This run uses the ASAP7 PDK with modified .lib files. The gates' delay, capacitance and power values were changed, so the results differ from those of the original ASAP7. The other PDK files (.lef, .gds, wire RC) are unchanged.

### src/rtl/apb_slave_mem.sv
// ============================================================================
// apb_slave_mem : APB completer backed by a word-addressed register memory
// Rev 1.0 : initial release
// ============================================================================
`default_nettype none

module apb_slave_mem #(
    parameter int ADDR_WIDTH  = 8,
    parameter int DATA_WIDTH  = 32,
    parameter int DEPTH       = 32,
    parameter int WAIT_STATES = 1
) (
    input  logic                  PCLK,
    input  logic                  RESETn,
    input  logic                  PSEL,
    input  logic                  PENABLE,
    input  logic                  PWRITE,
    input  logic [ADDR_WIDTH-1:0] PADDR,
    input  logic [DATA_WIDTH-1:0] PWDATA,
    output logic [DATA_WIDTH-1:0] PRDATA,
    output logic                  PREADY,
    output logic                  PSLVERR
);

    localparam int         IDX_W         = (DEPTH > 1) ? $clog2(DEPTH) : 1;
    localparam logic [3:0] WAIT_CNT_INIT = 4'(WAIT_STATES);

    typedef enum logic [0:0] {
        IDLE   = 1'b0,
        ACCESS = 1'b1
    } state_t;

    state_t                  state;
    state_t                  state_next;

    logic [DATA_WIDTH-1:0]   mem [DEPTH];
    logic [IDX_W-1:0]        idx_q;
    logic                    write_q;
    logic                    err_q;
    logic [3:0]              wait_cnt;

    logic [IDX_W-1:0]        setup_idx;
    logic                    setup_err;
    logic                    do_setup;
    logic                    do_tick;
    logic                    do_complete;
    logic                    do_abort;

    // Decode of the address presented on a setup edge.
    assign setup_idx = PADDR[IDX_W+1:2];
    assign setup_err = (PADDR[1:0] != 2'b00) ||
                       (32'(PADDR[ADDR_WIDTH-1:2]) >= 32'(DEPTH));

    always_ff @(posedge PCLK or negedge RESETn) begin
        if (!RESETn) begin
            state <= IDLE;
        end else begin
            state <= state_next;
        end
    end

    // A setup edge seen in ACCESS restarts the transfer and drops the old one.
    always_comb begin
        state_next  = state;
        do_setup    = 1'b0;
        do_tick     = 1'b0;
        do_complete = 1'b0;
        do_abort    = 1'b0;
        case (state)
            IDLE: begin
                if (PSEL && !PENABLE) begin
                    do_setup   = 1'b1;
                    state_next = ACCESS;
                end
            end
            ACCESS: begin
                if (!PSEL) begin
                    do_abort   = 1'b1;
                    state_next = IDLE;
                end else if (!PENABLE) begin
                    do_setup   = 1'b1;
                end else if (PREADY) begin
                    do_complete = 1'b1;
                    state_next  = IDLE;
                end else begin
                    do_tick = 1'b1;
                end
            end
            default: state_next = IDLE;
        endcase
    end

    always_ff @(posedge PCLK or negedge RESETn) begin
        if (!RESETn) begin
            idx_q    <= '0;
            write_q  <= 1'b0;
            err_q    <= 1'b0;
            wait_cnt <= 4'd0;
            PRDATA   <= '0;
            PREADY   <= 1'b0;
            PSLVERR  <= 1'b0;
            for (int i = 0; i < DEPTH; i++) begin
                mem[i] <= '0;
            end
        end else begin
            if (do_setup) begin
                idx_q    <= setup_idx;
                write_q  <= PWRITE;
                err_q    <= setup_err;
                wait_cnt <= WAIT_CNT_INIT;
                if (WAIT_STATES == 0) begin
                    PREADY  <= 1'b1;
                    PSLVERR <= setup_err;
                    PRDATA  <= (!PWRITE && !setup_err) ? mem[setup_idx] : '0;
                end else begin
                    PREADY  <= 1'b0;
                    PSLVERR <= 1'b0;
                    PRDATA  <= '0;
                end
            end else if (do_tick) begin
                wait_cnt <= wait_cnt - 4'd1;
                // Response is registered on the edge the counter reaches zero.
                if (wait_cnt == 4'd1) begin
                    PREADY  <= 1'b1;
                    PSLVERR <= err_q;
                    PRDATA  <= (!write_q && !err_q) ? mem[idx_q] : '0;
                end
            end else if (do_complete) begin
                if (write_q && !err_q) begin
                    mem[idx_q] <= PWDATA;
                end
                wait_cnt <= 4'd0;
                PREADY   <= 1'b0;
                PSLVERR  <= 1'b0;
                PRDATA   <= '0;
            end else if (do_abort) begin
                wait_cnt <= 4'd0;
                PREADY   <= 1'b0;
                PSLVERR  <= 1'b0;
                PRDATA   <= '0;
            end
        end
    end

endmodule

`default_nettype wire

### config.mk
export PLATFORM = asap7
export DESIGN_NAME = apb_slave_mem
export DESIGN_NICKNAME = d
export VERILOG_FILES = /design/src/rtl/apb_slave_mem.sv
export SDC_FILE = /design/constraint.sdc
export NUM_CORES = 1
export LEC_CHECK = 0
export ABC_CLOCK_PERIOD_IN_PS = 310
export BUFFER_PORTS_ARGS = -buffer_cell BUFx2_ASAP7_75t_R
export CAP_MARGIN = 30
export CORE_MARGIN = 1.2
export CORE_UTILIZATION = 64
export CORNER = TC
export DETAILED_ROUTE_END_ITERATION = 10
export PLACE_DENSITY = 0.83
export SLEW_MARGIN = 20
export SYNTH_ARGS = -nofsm -noshare
export SYNTH_HDL_FRONTEND = slang
export SYNTH_SLANG_ARGS = --single-unit
export TC_NLDM_LIB_FILES = /design/modified/asap7sc7p5t_AO_RVT_TT_nldm_211120.lib /design/modified/asap7sc7p5t_INVBUF_RVT_TT_nldm_220122.lib /design/modified/asap7sc7p5t_OA_RVT_TT_nldm_211120.lib /design/modified/asap7sc7p5t_SIMPLE_RVT_TT_nldm_211120.lib /design/modified/asap7sc7p5t_SEQ_RVT_TT_nldm_220123.lib
### constraint.sdc
# times in ps, capacitances in fF
create_clock -name PCLK -period 310 [get_ports PCLK]
set_input_delay 31 -clock PCLK [delete_from_list [all_inputs] [get_ports PCLK]]
set_output_delay 31 -clock PCLK [all_outputs]
set_load 5 [all_outputs]
### asap7_excerpts/config.mk
# From asap7/config.mk (excerpt)
# A value set with ?= is a default, which the design's own settings replace.
export DONT_USE_CELLS          = *x1p*_ASAP7* *xp*_ASAP7*
export DONT_USE_CELLS          += SDF* ICG*
export IO_PLACER_H             ?= M4
export IO_PLACER_V             ?= M5
export PLACE_DENSITY ?= 0.60
export MIN_ROUTING_LAYER       ?= M2
export MIN_CLK_ROUTING_LAYER   ?= M4
export MAX_ROUTING_LAYER       ?= M7
### asap7_excerpts/tech.lef
# From asap7/lef/asap7_tech_1x_201209.lef (excerpt)
LAYER M2
  TYPE ROUTING ;
  DIRECTION HORIZONTAL ;
  WIDTH 0.018 ;
  PITCH 0.045 0.036 ;
END M2
LAYER M3
  TYPE ROUTING ;
  DIRECTION VERTICAL ;
  PITCH 0.036 ;
  WIDTH 0.018 ;
END M3
LAYER M4
  TYPE ROUTING ;
  DIRECTION HORIZONTAL ;
  PITCH 0.048 ;
  WIDTH 0.024 ;
END M4
LAYER M5
  TYPE ROUTING ;
  DIRECTION VERTICAL ;
  PITCH 0.048 ;
  WIDTH 0.024 ;
END M5
LAYER M6
  TYPE ROUTING ;
  DIRECTION HORIZONTAL ;
  PITCH 0.064 ;
  WIDTH 0.032 ;
END M6
LAYER M7
  TYPE ROUTING ;
  DIRECTION VERTICAL ;
  PITCH 0.064 ;
  WIDTH 0.032 ;
  TYPE ROUTING ;
  DIRECTION VERTICAL ;
END M7
# From asap7/lef/asap7sc7p5t_28_R_1x_220121a.lef (excerpt)
SITE asap7sc7p5t
  CLASS CORE ;
  SIZE 0.054 BY 0.270 ;
END asap7sc7p5t
### asap7_excerpts/setRC.tcl
# From asap7/setRC.tcl (excerpt)
# kohm/um and fF/um, for estimates until the routed wires are extracted.
set_layer_rc -layer M2 -resistance 4.62311E-02 -capacitance 1.84542E-01
set_layer_rc -layer M3 -resistance 3.63251E-02 -capacitance 1.53955E-01
set_layer_rc -layer M4 -resistance 2.03083E-02 -capacitance 1.89434E-01
set_layer_rc -layer M5 -resistance 1.93005E-02 -capacitance 1.71593E-01
set_layer_rc -layer M6 -resistance 1.18619E-02 -capacitance 1.76146E-01
set_layer_rc -layer M7 -resistance 1.25311E-02 -capacitance 1.47030E-01
set_wire_rc -signal -resistance 3.23151E-02 -capacitance 1.73323E-01
set_wire_rc -clock -resistance 5.13971E-02 -capacitance 1.44549E-01
### asap7_excerpts/modified/cells.lib
/* modified .lib: these are not the original PDK's values */
/* An excerpt, not the whole library; the values are the modified ones that the flow read. Cells:
   for some kinds of gate, the type with the most instances after synthesis of run 1. Some cells of
   the worst setup path after layout of run 1 are included. Delay tables are given for some arcs of
   that path, cut to the rows and columns near its slews and loads. Of an arc's conditions, only
   those that set its delay on the path are kept. Further tables are examples, with their first few
   index points only. Units and nominal conditions, the same in each file, are given once. Other
   cells, attributes and tables are omitted. */
/* /design/modified/asap7sc7p5t_AO_RVT_TT_nldm_211120.lib (modified) */
library (asap7sc7p5t_AO_RVT_TT_nldm_211120) {
  delay_model : table_lookup;
  capacitive_load_unit (1,ff);
  leakage_power_unit : "1pW";
  time_unit : "1ps";
  voltage_unit : "1V";
  nom_voltage : 0.7;
  lu_table_template (delay_template_7x7_x1) {
    variable_1 : input_net_transition;
    variable_2 : total_output_net_capacitance;
  }
  power_lut_template (power_template_7x7_x1) {
    variable_1 : input_transition_time;
    variable_2 : total_output_net_capacitance;
  }
  cell (AO21x1_ASAP7_75t_R) {
    area : 0.08748;
    leakage_power () {
      value : 132.253;
    }
    pin (Y) {
      direction : output;
      function : "(A1 * A2) + (B)";
      max_capacitance : 46.08;
      internal_power () {
        related_pin : "B";
        when : "(!A1 * !A2)";
        rise_power (power_template_7x7_x1) {
          index_1 ("5, 10, 20");
          index_2 ("0.72, 1.44, 2.88");
          values ( \
            "0.0950077, 0.0988184, 0.101938", \
            "0.0910973, 0.0946928, 0.0979273", \
            "0.0872658, 0.0902961, 0.0943779" \
          );
        }
      }
    }
    pin (A1) {
      direction : input;
      capacitance : 0.400338;
      rise_capacitance : 0.400338;
      fall_capacitance : 0.394185;
    }
    pin (A2) {
      direction : input;
      capacitance : 0.410414;
      rise_capacitance : 0.410414;
      fall_capacitance : 0.410119;
    }
    pin (B) {
      direction : input;
      capacitance : 0.410931;
      rise_capacitance : 0.406447;
      fall_capacitance : 0.410931;
    }
  }
  cell (AOI21x1_ASAP7_75t_R) {
    area : 0.11664;
    pin (Y) {
      direction : output;
      function : "(!A1 * !B) + (!A2 * !B)";
      max_capacitance : 23.04;
      timing () {
        related_pin : "A1";
        timing_sense : negative_unate;
        timing_type : combinational;
        cell_fall (delay_template_7x7_x1) {
          index_1 ("10, 20, 40");
          index_2 ("0.72, 1.44");
          values ( \
            "5.56489, 6.77399", \
            "7.13777, 8.62825", \
            "9.23563, 11.2416" \
          );
        }
      }
    }
    pin (A1) {
      direction : input;
      capacitance : 0.801014;
      rise_capacitance : 0.791158;
      fall_capacitance : 0.801014;
    }
    pin (A2) {
      direction : input;
      capacitance : 0.693568;
      rise_capacitance : 0.693568;
      fall_capacitance : 0.692975;
    }
    pin (B) {
      direction : input;
      capacitance : 0.816746;
      rise_capacitance : 0.816746;
      fall_capacitance : 0.815328;
    }
  }
}
/* /design/modified/asap7sc7p5t_INVBUF_RVT_TT_nldm_220122.lib (modified) */
library (asap7sc7p5t_INVBUF_RVT_TT_nldm_211120) {
  lu_table_template (delay_template_7x7_x1) {
    variable_1 : input_net_transition;
    variable_2 : total_output_net_capacitance;
  }
  cell (BUFx2_ASAP7_75t_R) {
    area : 0.0729;
    leakage_power () {
      value : 115.962;
    }
    pin (Y) {
      direction : output;
      function : "A";
      max_capacitance : 92.16;
    }
    pin (A) {
      direction : input;
      capacitance : 0.400709;
      rise_capacitance : 0.400709;
      fall_capacitance : 0.400672;
    }
  }
  cell (BUFx3_ASAP7_75t_R) {
    area : 0.08748;
    pin (Y) {
      direction : output;
      function : "A";
      max_capacitance : 92.16;
      timing () {
        related_pin : "A";
        timing_sense : positive_unate;
        timing_type : combinational;
        cell_rise (delay_template_7x7_x1) {
          index_1 ("40, 80, 160");
          index_2 ("5.76, 11.52, 23.04");
          values ( \
            "25.217, 31.3778, 43.3514", \
            "30.8553, 37.0209, 49.0168", \
            "38.5041, 44.6836, 56.6382" \
          );
        }
      }
    }
    pin (A) {
      direction : input;
      capacitance : 0.472193;
      rise_capacitance : 0.472193;
      fall_capacitance : 0.472174;
    }
  }
  cell (INVx1_ASAP7_75t_R) {
    area : 0.04374;
    leakage_power () {
      value : 39.3923;
    }
    pin (Y) {
      direction : output;
      function : "!A";
      max_capacitance : 46.08;
    }
    pin (A) {
      direction : input;
      capacitance : 0.489743;
      rise_capacitance : 0.489743;
      fall_capacitance : 0.489521;
    }
  }
  cell (INVx8_ASAP7_75t_R) {
    area : 0.1458;
    pin (Y) {
      direction : output;
      function : "!A";
      max_capacitance : 368.64;
      timing () {
        related_pin : "A";
        timing_sense : negative_unate;
        timing_type : combinational;
        cell_rise (delay_template_7x7_x1) {
          index_1 ("20, 40, 80");
          index_2 ("11.52, 23.04, 46.08, 92.16");
          values ( \
            "9.60063, 13.4393, 20.7495, 35.4421", \
            "12.8768, 17.8449, 25.4552, 40.0805", \
            "17.3634, 24.3383, 34.407, 49.7381" \
          );
        }
      }
    }
    pin (A) {
      direction : input;
      capacitance : 3.64235;
      rise_capacitance : 3.64235;
      fall_capacitance : 3.64022;
    }
  }
}
/* /design/modified/asap7sc7p5t_OA_RVT_TT_nldm_211120.lib (modified) */
library (asap7sc7p5t_OA_RVT_TT_nldm_211120) {
  lu_table_template (delay_template_7x7_x1) {
    variable_1 : input_net_transition;
    variable_2 : total_output_net_capacitance;
  }
  cell (OA211x2_ASAP7_75t_R) {
    area : 0.11664;
    leakage_power () {
      value : 164.784;
    }
    pin (Y) {
      direction : output;
      function : "(A1 * B * C) + (A2 * B * C)";
      max_capacitance : 92.16;
      timing () {
        related_pin : "C";
        timing_sense : positive_unate;
        timing_type : combinational;
        when : "(A1 * A2 * B)";
        cell_fall (delay_template_7x7_x1) {
          index_1 ("5, 10");
          index_2 ("1.44, 2.88");
          values ( \
            "25.9041, 28.7425", \
            "27.0535, 29.9085" \
          );
        }
      }
    }
    pin (A1) {
      direction : input;
      capacitance : 0.458806;
      rise_capacitance : 0.454136;
      fall_capacitance : 0.458806;
    }
    pin (A2) {
      direction : input;
      capacitance : 0.485894;
      rise_capacitance : 0.485652;
      fall_capacitance : 0.485894;
    }
    pin (B) {
      direction : input;
      capacitance : 0.370183;
      rise_capacitance : 0.370183;
      fall_capacitance : 0.364296;
    }
    pin (C) {
      direction : input;
      capacitance : 0.380187;
      rise_capacitance : 0.380187;
      fall_capacitance : 0.372105;
    }
  }
}
/* /design/modified/asap7sc7p5t_SIMPLE_RVT_TT_nldm_211120.lib (modified) */
library (asap7sc7p5t_SIMPLE_RVT_TT_nldm_211120) {
  lu_table_template (delay_template_7x7_x1) {
    variable_1 : input_net_transition;
    variable_2 : total_output_net_capacitance;
  }
  power_lut_template (power_template_7x7_x1) {
    variable_1 : input_transition_time;
    variable_2 : total_output_net_capacitance;
  }
  cell (AND2x2_ASAP7_75t_R) {
    area : 0.08748;
    leakage_power () {
      value : 91.3695;
    }
    pin (Y) {
      direction : output;
      function : "(A * B)";
      max_capacitance : 92.16;
      timing () {
        related_pin : "A";
        timing_sense : positive_unate;
        timing_type : combinational;
        cell_rise (delay_template_7x7_x1) {
          index_1 ("5, 10, 20");
          index_2 ("1.44, 2.88, 5.76");
          values ( \
            "16.4821, 19.5214, 24.8019", \
            "17.5095, 20.5397, 25.8405", \
            "19.4677, 22.4926, 27.7799" \
          );
        }
      }
    }
    pin (A) {
      direction : input;
      capacitance : 0.386661;
      rise_capacitance : 0.386661;
      fall_capacitance : 0.376082;
    }
    pin (B) {
      direction : input;
      capacitance : 0.421058;
      rise_capacitance : 0.42082;
      fall_capacitance : 0.421058;
    }
  }
  cell (NAND2x1_ASAP7_75t_R) {
    area : 0.08748;
    leakage_power () {
      value : 102.184;
    }
    pin (Y) {
      direction : output;
      function : "(!A) + (!B)";
      max_capacitance : 46.08;
      timing () {
        related_pin : "A";
        timing_sense : negative_unate;
        timing_type : combinational;
        cell_rise (delay_template_7x7_x1) {
          index_1 ("5, 10");
          index_2 ("0.72, 1.44, 2.88");
          values ( \
            "6.53757, 8.40502, 12.0474", \
            "7.61827, 9.54702, 13.1772" \
          );
        }
      }
    }
    pin (A) {
      direction : input;
      capacitance : 1.01989;
      rise_capacitance : 1.01989;
      fall_capacitance : 0.98259;
    }
    pin (B) {
      direction : input;
      capacitance : 1.02004;
      rise_capacitance : 1.01851;
      fall_capacitance : 1.02004;
    }
  }
  cell (NOR2x1_ASAP7_75t_R) {
    area : 0.08748;
    leakage_power () {
      value : 54.1614;
    }
    pin (Y) {
      direction : output;
      function : "(!A * !B)";
      max_capacitance : 46.08;
      timing () {
        related_pin : "A";
        timing_sense : negative_unate;
        timing_type : combinational;
        cell_rise (delay_template_7x7_x1) {
          index_1 ("5, 10");
          index_2 ("0.72, 1.44");
          values ( \
            "6.36236, 8.28569", \
            "7.39311, 9.33163" \
          );
        }
      }
      internal_power () {
        related_pin : "B";
        rise_power (power_template_7x7_x1) {
          index_1 ("5, 10, 20");
          index_2 ("0.72, 1.44, 2.88");
          values ( \
            "0.152814, 0.155809, 0.157961", \
            "0.14797, 0.152578, 0.153856", \
            "0.144643, 0.147098, 0.149827" \
          );
        }
      }
    }
    pin (A) {
      direction : input;
      capacitance : 0.791074;
      rise_capacitance : 0.761357;
      fall_capacitance : 0.791074;
    }
    pin (B) {
      direction : input;
      capacitance : 0.803572;
      rise_capacitance : 0.803572;
      fall_capacitance : 0.801621;
    }
  }
  cell (OR3x1_ASAP7_75t_R) {
    area : 0.08748;
    leakage_power () {
      value : 59.2719;
    }
    pin (Y) {
      direction : output;
      function : "(A) + (B) + (C)";
      max_capacitance : 46.08;
    }
    pin (A) {
      direction : input;
      capacitance : 0.550103;
      rise_capacitance : 0.550103;
      fall_capacitance : 0.548153;
    }
    pin (B) {
      direction : input;
      capacitance : 0.514348;
      rise_capacitance : 0.503821;
      fall_capacitance : 0.514348;
    }
    pin (C) {
      direction : input;
      capacitance : 0.514614;
      rise_capacitance : 0.503105;
      fall_capacitance : 0.514614;
    }
  }
  cell (OR4x1_ASAP7_75t_R) {
    area : 0.10206;
    pin (Y) {
      direction : output;
      function : "(A) + (B) + (C) + (D)";
      max_capacitance : 46.08;
      timing () {
        related_pin : "C";
        timing_sense : positive_unate;
        timing_type : combinational;
        cell_fall (delay_template_7x7_x1) {
          index_1 ("5, 10, 20");
          index_2 ("0.72, 1.44");
          values ( \
            "28.059, 31.2289", \
            "28.8772, 32.0524", \
            "30.4541, 33.6411" \
          );
        }
      }
    }
    pin (A) {
      direction : input;
      capacitance : 0.554443;
      rise_capacitance : 0.554443;
      fall_capacitance : 0.551023;
    }
    pin (B) {
      direction : input;
      capacitance : 0.513225;
      rise_capacitance : 0.503199;
      fall_capacitance : 0.513225;
    }
    pin (C) {
      direction : input;
      capacitance : 0.509433;
      rise_capacitance : 0.499437;
      fall_capacitance : 0.509433;
    }
    pin (D) {
      direction : input;
      capacitance : 0.527526;
      rise_capacitance : 0.515957;
      fall_capacitance : 0.527526;
    }
  }
  cell (TIEHIx1_ASAP7_75t_R) {
    area : 0.04374;
    leakage_power () {
      value : 0.68393;
    }
    pin (H) {
      direction : output;
      function : "1";
    }
  }
  cell (XOR2x2_ASAP7_75t_R) {
    area : 0.16038;
    leakage_power () {
      value : 177.078;
    }
    pin (Y) {
      direction : output;
      function : "(A * !B) + (!A * B)";
      max_capacitance : 92.16;
      timing () {
        related_pin : "A";
        timing_sense : positive_unate;
        timing_type : combinational;
        when : "!B";
        cell_rise (delay_template_7x7_x1) {
          index_1 ("5, 10");
          index_2 ("1.44, 2.88, 5.76");
          values ( \
            "12.3186, 14.4077, 17.9882", \
            "12.9637, 15.0514, 18.6319" \
          );
        }
      }
    }
    pin (A) {
      direction : input;
      capacitance : 0.819545;
      rise_capacitance : 0.746841;
      fall_capacitance : 0.819545;
    }
    pin (B) {
      direction : input;
      capacitance : 0.865108;
      rise_capacitance : 0.865108;
      fall_capacitance : 0.85826;
    }
  }
}
/* /design/modified/asap7sc7p5t_SEQ_RVT_TT_nldm_220123.lib (modified) */
library (asap7sc7p5t_SEQ_RVT_TT_nldm_220123) {
  lu_table_template (delay_template_7x7) {
    variable_1 : input_net_transition;
    variable_2 : total_output_net_capacitance;
  }
  power_lut_template (passive_power_template_7x1) {
    variable_1 : input_transition_time;
  }
  cell (DFFASRHQNx1_ASAP7_75t_R) {
    area : 0.37908;
    leakage_power () {
      value : 204.874;
    }
    pin (QN) {
      direction : output;
      function : "IQN";
      max_capacitance : 46.08;
      timing () {
        related_pin : "CLK";
        timing_sense : non_unate;
        timing_type : rising_edge;
        cell_fall (delay_template_7x7) {
          index_1 ("10, 20, 40");
          index_2 ("0.72, 1.44, 2.88");
          values ( \
            "48.625, 53.8721, 62.0509", \
            "51.6467, 56.8952, 65.0756", \
            "56.7389, 61.9937, 70.1765" \
          );
        }
      }
    }
    pin (CLK) {
      direction : input;
      capacitance : 0.462899;
      rise_capacitance : 0.462899;
      fall_capacitance : 0.461096;
      internal_power () {
        when : "(!D * !RESETN * !SETN * !QN)";
        rise_power (passive_power_template_7x1) {
          index_1 ("5, 10, 20");
          values ( \
            "0.299056, 0.295801, 0.290335" \
          );
        }
      }
    }
    pin (D) {
      direction : input;
      capacitance : 0.561679;
      rise_capacitance : 0.561679;
      fall_capacitance : 0.558755;
    }
    pin (RESETN) {
      direction : input;
      capacitance : 0.73979;
      rise_capacitance : 0.73979;
      fall_capacitance : 0.737324;
    }
    pin (SETN) {
      direction : input;
      capacitance : 1.07945;
      rise_capacitance : 1.07724;
      fall_capacitance : 1.07945;
    }
    ff (IQN,IQNN) {
      clear : "!SETN";
      clocked_on : "CLK";
      next_state : "!D";
      preset : "!RESETN";
    }
  }
}
Results with the modified .lib:
# ---- The excerpt's cells in the synthesized netlist of run 1
# lib_cell count total_area_um2
set synth_cells_by_type {}
lappend synth_cells_by_type {DFFASRHQNx1 1070 405.616}
lappend synth_cells_by_type {BUFx2 1025 74.722}
lappend synth_cells_by_type {AO21x1 963 84.243}
lappend synth_cells_by_type {NOR2x1 858 75.058}
lappend synth_cells_by_type {NAND2x1 369 32.280}
lappend synth_cells_by_type {BUFx3 301 26.331}
lappend synth_cells_by_type {INVx1 279 12.203}
lappend synth_cells_by_type {OA211x2 269 31.376}
lappend synth_cells_by_type {AND2x2 178 15.571}
lappend synth_cells_by_type {OR3x1 129 11.285}
lappend synth_cells_by_type {OR4x1 77 7.859}
lappend synth_cells_by_type {AOI21x1 56 6.532}
lappend synth_cells_by_type {XOR2x2 2 0.321}
lappend synth_cells_by_type {TIEHIx1 1 0.044}
lappend synth_cells_by_type {{types not in the excerpt (23)} 680 79.855}
lappend synth_cells_by_type {total 6257 863.296}

# ---- Slew, load and delay along the final worst setup path of run 1
# Loads are pin plus wire capacitance. Wire resistance can move a delay away from a plain table lookup.
dict set report layout_launch {
  kind {reg-to-reg}
  launch_clk_at_ps 74.6
}
# lib_cell pins edge_in_out wire_delay_in_ps input_slew_ps load_cap_fF arc_delay_ps t_out_ps
set layout_arcs {}
lappend layout_arcs {DFFASRHQNx1 {CLK -> QN} {rise -> fall} 0.0 11.5 0.92 50.5 125.1}
lappend layout_arcs {BUFx6f {A -> Y} {fall -> fall} 0.0 20.3 18.75 19.0 144.1}
lappend layout_arcs {INVx8 {A -> Y} {fall -> rise} 12.2 43.7 43.75 15.8 172.2}
lappend layout_arcs {BUFx6f {A -> Y} {rise -> rise} 22.8 81.4 24.00 30.9 225.9}
lappend layout_arcs {BUFx3 {A -> Y} {rise -> rise} 12.9 52.2 12.05 32.2 270.9}
lappend layout_arcs {AOI21x1 {A1 -> Y} {rise -> fall} 3.7 35.1 0.78 8.9 283.5}
lappend layout_arcs {AO221x1 {B1 -> Y} {fall -> fall} 0.1 9.4 0.70 16.2 299.8}
lappend layout_arcs {OA211x2 {C -> Y} {fall -> fall} 0.1 7.7 0.64 24.9 324.8}
lappend layout_arcs {OR4x1 {C -> Y} {fall -> fall} 0.1 8.9 0.41 27.3 352.1}
lappend layout_arcs {AO22x1 {B2 -> Y} {fall -> fall} 0.0 9.0 0.62 14.3 366.4}
dict set report layout_capture {
  t_arrival_ps 366.5
  required_ps 376.0
  path_slack_ps 9.5
}

Results with the modified .lib:
==> results of run 1 <==
layout by cell type, fill, tap and decap left out, drive strengths merged:
cell type / n
AO21: 963
NAND2: 369
OAI21: 212
AND2: 178
OAI22: 1
CKINVDC: 4
OA33: 2
AO221: 52
OA211: 269
AND5: 1
OR4: 77
INV: 314
DFFASRHQN: 1070
AOI221: 2
AO32: 2
AND3: 41
TIEHI: 1070
XOR2: 2
AOI21: 56
OA22: 3
OR2: 8
OA21: 221
AND4: 8
NOR2: 863
AO22: 32
OR3: 129
AO31: 1
OA221: 2
BUF: 493
AOI211: 12
routing by layer:
| metal | up-vias | share of wire (%) |
|---|---|---|
| M3 | 5614 | 50 |
| M5 | 8 | 1.7 |
| M6 | 0 | 0.066 |
| M7 | - | 0 |
| M1 | 19000 | - |
| M2 | 30900 | 29 |
| M4 | 339 | 20 |
final cells by class:
| cell class | count | share of cell area [%] |
|---|---|---|
| flip-flops and latches | 1070 | 46.4 |
| multi-input cells | 3506 | 38.2 |
| tie cells | 1070 | 5.35 |
| repair buffers | 402 | 4.34 |
| clock buffers | 91 | 2.76 |
| inverters | 281 | 1.42 |
| well taps | 338 | 1.13 |
| clock inverters | 37 | 0.462 |
path summary, 6_finish.rpt:
path,to,slack [ps]
setup reg to reg,PRDATA[30]$_DFFE_PN0P_,10
setup / recovery,PRDATA[30]$_DFFE_PN0P_,10
min in group asynchronous,mem[753]$_DFFE_PN0P_,16
hold reg to reg,mem[865]$_DFFE_PN0P_,48
max in group asynchronous,mem[689]$_DFFE_PN0P_,188
hold / removal,mem[707]$_DFFE_PN0P_,6
report_power, final:
group          leakage [µW]  internal [µW]  switching (µW)
logic                 0.415            417             775
registers             0.156           3890            9.72
clock network        0.0347           1870            1460
worst max-delay path: cells and delay by family (launching register included):
kind,cells,cell delay [ps]
compound gates,4,64
flops,1,51
buf+inv,4,98
simple gates,1,27
sequential cells by signal, summed over array words and instances (netlist names), 4 cells and up:
register / count
mem: 1024
PRDATA: 32
idx_q: 5
wait_cnt: 4
metrics by stage:
stage	instances	hold WS (ps)	cell area, µm²	power [µW]	setup slack, ps
finish	6795	6.09	875	8420	9.52
global route	6795	1.65	875	8570	15.7
CTS	6795	0.280	875	8380	28.7
detailed placement	6567	42.7	839	5120	33.1
global placement	6567	41.5	839	5110	35.3
floorplan	7326	12.0	910	4870	69.4
repair_timing:
| action | CTS | global route |
|---|---|---|
| hold buffers | 100 | 0 |
| setup buffers | 0 | 0 |
| hold endpoints to repair | 1078 | 0 |
logic make-up after synthesis:
family / after synthesis / share of synthesized area, %
AOI/OAI and AO/OA: 1830 / 21.5
and+or+nand+nor: 1674 / 17.1
other: 1 / 0.00507
buffers and inverters: 1680 / 14.3
xor gates and xnor gates: 2 / 0.0372
DFF: 1070 / 47.0
==> impl_metrics.tcl, run 1 <==
set metrics [dict create \
    timing.max_cap.violations 0 \
    die_width_um 39.1 \
    vias_in_the_first_global_route 49100 \
    initial_core_util_pct 64.6 \
    min-delay-path-class "primary input to register" \
    largest_voltage_drop_on_the_vdd_net_mv 5.43 \
    synthTopCellsByArea "DFFASRHQNx1_ASAP7_75t_R (47%), AO21x1_ASAP7_75t_R (9.8%), NOR2x1_ASAP7_75t_R (8.7%)" \
    gp_congestion 0.591 \
    via_count 55800 \
    m2_length_mm 5.66 \
    critical_path.endpoint_type "register" \
    grt_max_degree 68 \
    finalWirelength_mm 19.8 \
    cts_repair_resize_count 0 \
    synth.top_cell.area_share_pct 47.0 \
    total_negative_setup_slacks_ps 0 \
    holdPathStages 3 \
    post_synth_inst_count 6257 \
    max-slew-margin-rel_pct 36.5 \
    global_route.usage.m2_pct 36.7 \
    cts.root.buffer_cell "BUFx8_ASAP7_75t_R" \
    yosysSeqAreaShare_pct 47.0 \
    worst-endpoint-required_ps 376 \
    antenna_left 0 \
    timing_startpoint_of_the_critical_path "idx_q[1]$_DFFE_PN0P_" \
    dr_wl_m3_mm 9.90 \
    setup_repair_after_global_routing_missed_its_margin "no" \
    n_fill_cell 6271 \
    global_route.usage.m4_pct 4.90 \
    numPortBuffers 78 \
    grt_first_pass_wirelength_mm 29.4 \
    worst-r2r-cell-count 9 \
    syn2layout_area_growth_pct 1.33 \
    grt_use_m3_pct 31.9 \
    worst_r2r_startpoint "idx_q[1]$_DFFE_PN0P_" \
    place_hpwl_mm 12.1 \
    cts-htree-levels 3 \
    synthDominantAreaCellType "DFFASRHQNx1_ASAP7_75t_R" \
    final_core_util_pct 65.5 \
    multi_input_area_um2 334 \
    critical_path_arrival_ps 366 \
    ys_top_cells_by_count "DFFASRHQNx1_ASAP7_75t_R (1070), BUFx2_ASAP7_75t_R (1025), AO21x1_ASAP7_75t_R (963), NOR2x1_ASAP7_75t_R (858), NAND2x1_ASAP7_75t_R (369)" \
    share_of_the_clock_period_used_by_the_worst_path_pct 96.9 \
    fin_nets 6448 \
    gr-max-usage-layer "M2" \
    wl_m4_mm 3.93 \
    holdCritStartpoint "PWDATA[3]" \
    ff_latch_area_um2 406 \
    final_antenna_diode_count 0 \
    static-leakage-power_uw 0.606 \
    global_route.usage.total_pct 15.3 \
    clock-sinks 1070 \
    crit_path_top_delay_cell "DFFASRHQNx1_ASAP7_75t_R" \
    layout_min_cycle_time_ps 300 \
    power-per-cell-area_nw_per_um2 9630 \
    drt_iter0_drc 1728 \
    core_area_um2 1340 \
    finalClockSkew_ps 7.66 \
    ys_warn_count 1 \
    ys.flop_type "DFFASRHQNx1_ASAP7_75t_R" \
    path_class "register to register" \
    placementRows 135 \
    timing_max_transition_violations_final 0 \
    grt.overflow.total 0 \
    outcome "complete, no violations" \
    tritoncts "built" \
    die_y_um 39.1 \
    clk_pin_slew_worst_paths_ps 11 \
    post_synthesis_instance_area_um2 863 \
    setup-violations-final 0 \
    cts.path.max_buffers 3 \
    yosys.cell_count.top_type "DFFASRHQNx1_ASAP7_75t_R" \
    detail_routed_via_count_per_cell 8.22 \
    fmaxAchievable_mhz 3330 \
    worstPathCellList "BUFx6f, INVx8, BUFx6f, BUFx3, AOI21x1, AO221x1, OA211x2, OR4x1, AO22x1" \
    boundaryPins 79 \
    drcViolationCount 0 \
    crit_top_cell "BUFx6f_ASAP7_75t_R" \
    tritoncts.num_buffers 72 \
    crit_path_max_fanout 40 \
    firstDrtPassIters 4 \
    die_area_um2 1530 \
    final_routed_wire_length_divided_by_cell_count_um 2.92 \
    cp-start-kind "register" \
    synth-async-reset-ratio_pct 100 \
    post_synth_num_cell_types 37 \
    synth.ff_latch_count 1070 \
    clkLatencyLatePin_ps 78 \
    critical-path-max-stage-delay_ps 51 \
    fin_hold_viols 0 \
    post_synth.cell_area_avg_um2 0.138 \
    worst_slew_pin_slew_ps 203 \
    drive_gt1_share_pct 19.0 \
]
(Power assumes the default switching activity.)
==> run 2, diff against run 1 <==
Settings changed: SETUP_SLACK_MARGIN set to 20.0.
Results with the modified .lib:
==> impl_metrics.tcl, run 2 (synthesis results as in run 1) <==
set metrics [dict create \
    crit_top_cell "BUFx6f_ASAP7_75t_R" \
    via_count 55800 \
    cp-start-kind "register" \
    most_frequent_cells_in_the_layout "DFFASRHQNx1_ASAP7_75t_R (1070), TIEHIx1_ASAP7_75t_R (1070), AO21x1_ASAP7_75t_R (963)" \
    largest_voltage_drop_on_the_vdd_net_mv 5.43 \
    static-leakage-power_uw 0.607 \
    timing_startpoint_of_the_critical_path "idx_q[2]$_DFFE_PN0P_" \
    core_area_um2 1340 \
    critical-path-max-stage-delay_ps 67 \
    boundaryPins 79 \
    setup_repair_after_global_routing_missed_its_margin "no" \
    reg.largest.list "mem x1024, PRDATA x32, idx_q x5" \
    die_area_um2 1530 \
    tritoncts "built" \
    worst_slew_pin_slew_ps 207 \
    n_fill_cell 6268 \
    die_y_um 39.1 \
    fin_hold_viols 0 \
    fin_nets 6454 \
    global_route.usage.m2_pct 36.7 \
    setup.reg_to_reg.worst_slack_ps 17 \
    holdCritStartpoint "PWDATA[3]" \
    numPortBuffers 78 \
    path_class "register to register" \
    clk_pin_slew_worst_paths_ps 12 \
    global_route.usage.m4_pct 4.90 \
    clock-sinks 1070 \
    grt.overflow.total 0 \
    critical_path_arrival_ps 360 \
    detail_routed_via_count_per_cell 8.21 \
    final_routed_wire_length_divided_by_cell_count_um 2.92 \
    clkLatencyLatePin_ps 78 \
    crit_path_top_delay_cell "DFFASRHQNx1_ASAP7_75t_R" \
    syn2layout_area_growth_pct 1.45 \
    grt_max_degree 68 \
    grt_first_pass_wirelength_mm 29.4 \
    outcome "complete, no violations" \
    grt_use_m3_pct 31.9 \
    crit_path_max_fanout 36 \
    cp.depth 8 \
    max-slew-margin-rel_pct 35.2 \
    cts.path.max_buffers 3 \
    final_antenna_diode_count 0 \
    worst_r2r_startpoint "idx_q[2]$_DFFE_PN0P_" \
    timing.critical_path.buf_inv 3 \
    fmaxAchievable_mhz 3410 \
    dpl_cell_area_um2 839 \
    placementRows 135 \
    cts.root.buffer_cell "BUFx8_ASAP7_75t_R" \
    timing_max_transition_violations_final 0 \
    gp_congestion 0.591 \
    register_containing_the_most_flip_flops_in_the_final_layout "mem" \
    setup-violations-final 0 \
    min-delay-path-class "primary input to register" \
    drive_gt1_share_pct 19.0 \
    timing.critical_path.to "PRDATA[3]$_DFFE_PN0P_" \
    place_hpwl_mm 12.1 \
    global_route.usage.total_pct 15.3 \
    timing.critical_path.max_delay_family "buffers and inverters" \
    r2r-end "PRDATA[3]$_DFFE_PN0P_" \
    drcViolationCount 0 \
    drt_iter0_drc 1801 \
    tritoncts.num_buffers 72 \
    share_of_the_clock_period_used_by_the_worst_path_pct 94.7 \
    largest_register_ff_count 1024 \
    cts-htree-levels 3 \
    finalClockSkew_ps 8.57 \
    initial_core_util_pct 64.6 \
    antenna_left 0 \
    power-per-cell-area_nw_per_um2 9620 \
    worst-r2r-cell-count 8 \
    die_width_um 39.1 \
    total_negative_setup_slacks_ps 0 \
    postLayoutCellArea_um2 876 \
    layout_min_cycle_time_ps 293 \
    gr-max-usage-layer "M2" \
    vias_in_the_first_global_route 49100 \
    worst-endpoint-required_ps 376 \
    timing.max_cap.violations 0 \
    finalWirelength_mm 19.8 \
    firstDrtPassIters 5 \
    worstPathCellList "BUFx6f, INVx3, BUFx6f, OAI21x1, AO221x1, OA211x2, OR4x1, AO22x1" \
    critical_path.endpoint_type "register" \
]
[run 2: cell types whose count changed in the layout (fill, tap and decap cells not counted)]
cell                    previous run  this run
BUFx3_ASAP7_75t_R                149       152
BUFx6f_ASAP7_75t_R                91        88
BUFx12f_ASAP7_75t_R                0         2
BUFx4f_ASAP7_75t_R                 0         2
BUFx10_ASAP7_75t_R                 0         1
BUFx2_ASAP7_75t_R                177       178
CKINVDCx10_ASAP7_75t_R             0         1
INVx8_ASAP7_75t_R                  1         0
[run 2: worst min-delay path by stage]
stage / endpoint / slack, ps / depth (start not counted)
2_1_floorplan: PRDATA[0]$_DFFE_PN0P_ / 12 / 0
3_3_place_gp: mem[3]$_DFFE_PN0P_ / 41 / 1
3_5_place_dp: mem[35]$_DFFE_PN0P_ / 43 / 1
4_1_cts: mem[282]$_DFFE_PN0P_ / 0.3 / 3
5_1_grt: mem[673]$_DFFE_PN0P_ / 2 / 3
6_report: mem[707]$_DFFE_PN0P_ / 6 / 3
[run 2: worst register-to-register path, stage delays in order (launching register included)]
cell                     delay (ps)
DFFASRHQNx1_ASAP7_75t_R          67
BUFx6f_ASAP7_75t_R               30
INVx3_ASAP7_75t_R                35
BUFx6f_ASAP7_75t_R               34
OAI21x1_ASAP7_75t_R              31
AO221x1_ASAP7_75t_R              18
OA211x2_ASAP7_75t_R              26
OR4x1_ASAP7_75t_R                29
AO22x1_ASAP7_75t_R               15
[run 2: layout make-up]
| class | count | area, µm² | area share, % |
|---|---|---|---|
| inverter | 281 | 12.7 | 1.44 |
| timing repair buffer | 408 | 38.8 | 4.43 |
| tie | 1070 | 46.8 | 5.34 |
| sequential | 1070 | 406 | 46.3 |
| clock inverter | 37 | 4.04 | 0.461 |
| tap | 338 | 9.86 | 1.13 |
| clock buffer | 91 | 24.1 | 2.76 |
| multi-input combinational | 3506 | 334 | 38.1 |
[run 2: timing repair]
item | 4_1_cts | 5_1_grt
setup buffers | 0 | 6
resized for setup | 0 | 7
endpoints found under the hold margin | 1078 | 0
setup endpoints to repair | 0 | 20
hold buffers | 100 | 0
[run 2: per-layer routing]
metal	wire, µm	up-vias
M1	-	19000
M4	3960	347
M5	330	18
M7	1	-
M2	5610	30800
M3	9910	5707
M6	25	2
[run 2: stage by stage]
step	instances	setup slack [ps]	hold slack [ps]	util (%)	total power, µW
global route	6801	17.7	1.65	65.5	8580
CTS	6795	28.7	0.280	65.5	8380
global placement	6567	35.3	41.5	62.8	5110
finish	6801	16.6	5.90	65.5	8430
floorplan	7326	69.4	12.0	-	4870
detailed placement	6567	33.1	42.7	62.8	5120
[run 2: power by group]
part           switching, µW  leakage (µW)  total [µW]  internal, µW
sequential              9.30         0.156        3900          3890
clock                   1460        0.0347        3330          1870
combinational            776         0.416        1200           424
total                   2240         0.607        8430          6190
==> run 3, diff against run 2 <==
Settings changed: RECOVER_POWER set to 100, SETUP_SLACK_MARGIN 20.0 to not set.
Results with the modified .lib:
==> impl_metrics.tcl, run 3 (synthesis results as in run 1) <==
set metrics [dict create \
    outcome "complete, no violations" \
    drt_iter0_drc 1817 \
    p_comb_share_pct 14.0 \
    die_area_um2 1530 \
    cts.root.buffer_cell "BUFx8_ASAP7_75t_R" \
    layout_min_cycle_time_ps 306 \
    reg.largest.list "mem x1024, PRDATA x32, idx_q x5" \
    gp_congestion 0.591 \
    fmaxAchievable_mhz 3270 \
    path_class "register to register" \
    hold_slack_ps 6.04 \
    tritoncts.num_buffers 72 \
    boundaryPins 79 \
    share_of_the_clock_period_used_by_the_worst_path_pct 98.6 \
    clock-sinks 1070 \
    firstDrtPassIters 4 \
    total_switching_power_uw 2240 \
    timing.max_cap.violations 0 \
    tritoncts "built" \
    total_negative_setup_slacks_ps 0 \
    finalClockSkew_ps 7.67 \
    grt.overflow.total 0 \
    dpl_cell_area_um2 839 \
    final_routed_wire_length_divided_by_cell_count_um 2.92 \
    power-per-cell-area_nw_per_um2 9660 \
    post-cts-setup-buffers 0 \
    grt_max_degree 68 \
    postLayoutCellArea_um2 871 \
    power_frac_seq_pct 46.4 \
    cts.path.max_buffers 3 \
    power.clock.fraction_pct 39.6 \
    clkLatencyLatePin_ps 77 \
    final_antenna_diode_count 0 \
    core_area_um2 1340 \
    max-slew-margin-rel_pct 22.1 \
    fin_nets 6448 \
    drive_gt1_share_pct 19.0 \
    initial_core_util_pct 64.6 \
    largest_register_ff_count 1024 \
    largest_voltage_drop_on_the_vdd_net_mv 5.43 \
    cp-start-kind "register" \
    die_y_um 39.1 \
    setup-violations-final 0 \
    finalPower_uw 8410 \
    cts-htree-levels 3 \
    final_core_util_pct 65.2 \
    timing_max_transition_violations_final 0 \
    antenna_left 0 \
    global_route.usage.total_pct 15.3 \
    syn2layout_area_growth_pct 0.937 \
    critical-path-max-stage-delay_ps 51 \
    fin_hold_viols 0 \
    min-delay-path-class "primary input to register" \
    via_count 55800 \
    die_width_um 39.1 \
    detail_routed_via_count_per_cell 8.22 \
    worst-endpoint-required_ps 376 \
    static-leakage-power_uw 0.597 \
    setup_repair_after_global_routing_missed_its_margin "no" \
    vias_in_the_first_global_route 49100 \
    worstPathCellList "BUFx6f, INVx8, BUFx4f, BUFx3, AOI21x1, AO221x1, OA211x2, OR4x1, AO22x1" \
    worst_slew_pin_slew_ps 249 \
    numPortBuffers 78 \
    switching_share_pct 26.6 \
    finalWirelength_mm 19.9 \
    crit_path_max_fanout 40 \
    critical_path.endpoint_type "register" \
    p_int_uw 6170 \
    most_frequent_cells_in_the_layout "DFFASRHQNx1_ASAP7_75t_R (1070), TIEHIx1_ASAP7_75t_R (1070), AO21x1_ASAP7_75t_R (963)" \
    clk_pin_slew_worst_paths_ps 12 \
    register_containing_the_most_flip_flops_in_the_final_layout "mem" \
    grt_first_pass_wirelength_mm 29.4 \
    critical_path_arrival_ps 372 \
    drcViolationCount 0 \
    place_hpwl_mm 12.1 \
    crit_path_top_delay_cell "DFFASRHQNx1_ASAP7_75t_R" \
    placementRows 135 \
]
## run 3: cell types whose count changed in the layout (fill, tap and decap cells not counted), sizes merged
cell,previous run,this run
CKINVDC,5,4
INV,313,314
BUF,499,493
## run 3: repair_timing
| item | in CTS | in global routing |
|---|---|---|
| hold endpoints to repair | 1078 | 0 |
| hold buffers | 100 | 0 |
| gates resized for setup | 0 | 0 |
## run 3: through the flow
step                      cells  setup slack (ps)
after floorplan            7326              69.4
after global placement     6567              35.3
after detailed placement   6567              33.1
after CTS                  6795              28.7
after global routing       6795              7.95
final                      6795              4.21
## run 3: final timing paths
path                                      start  cells after the start                     end  slack, ps
setup / recovery           idx_q[1]$_DFFE_PN0P_                      9  PRDATA[30]$_DFFE_PN0P_          4
hold / removal                        PWDATA[3]                      3    mem[707]$_DFFE_PN0P_          6
setup reg to reg           idx_q[1]$_DFFE_PN0P_                      9  PRDATA[30]$_DFFE_PN0P_          4
hold reg to reg            mem[865]$_DFFE_PN0P_                      1    mem[865]$_DFFE_PN0P_         47
max in group asynchronous                RESETn                      5    mem[516]$_DFFE_PN0P_         86
min in group asynchronous                RESETn                      4    mem[753]$_DFFE_PN0P_         48
## run 3: metal layers
metal	track usage (%)	vias up	wire length [µm]
M7	0	-	0
M6	0.0845	0	36
M5	1.78	19	333
M4	4.90	344	3830
M3	31.9	5487	9960
M2	36.7	31000	5700
M1	-	19000	-
## run 3: area by class of cell
class | count | area, µm²
clock buffer | 91 | 24.1
clock inverter | 37 | 4.04
fill | 6336 | 465
inverter | 281 | 12.5
multi-input combinational | 3506 | 334
sequential | 1070 | 406
tap | 338 | 9.86
tie | 1070 | 46.8
timing repair buffer | 402 | 34.6
## run 3: power by group through the flow
| stage | logic [µW] | registers (µW) | clock network (µW) |
|---|---|---|---|
| after floorplan | 897 | 3980 | 0 |
| after global placement | 1130 | 3980 | 0 |
| after detailed placement | 1140 | 3980 | 0 |
| after CTS | 1170 | 3910 | 3310 |
| after global routing | 1220 | 3900 | 3440 |
| final | 1180 | 3900 | 3330 |
## run 3: worst max-delay path, delay by kind of cell, from the launching register on
kind	cells	cell delay, ps
buffers and inverters	4	105
and+or+nand+nor	1	27
AOI/OAI and AO/OA	4	64
DFF	1	51
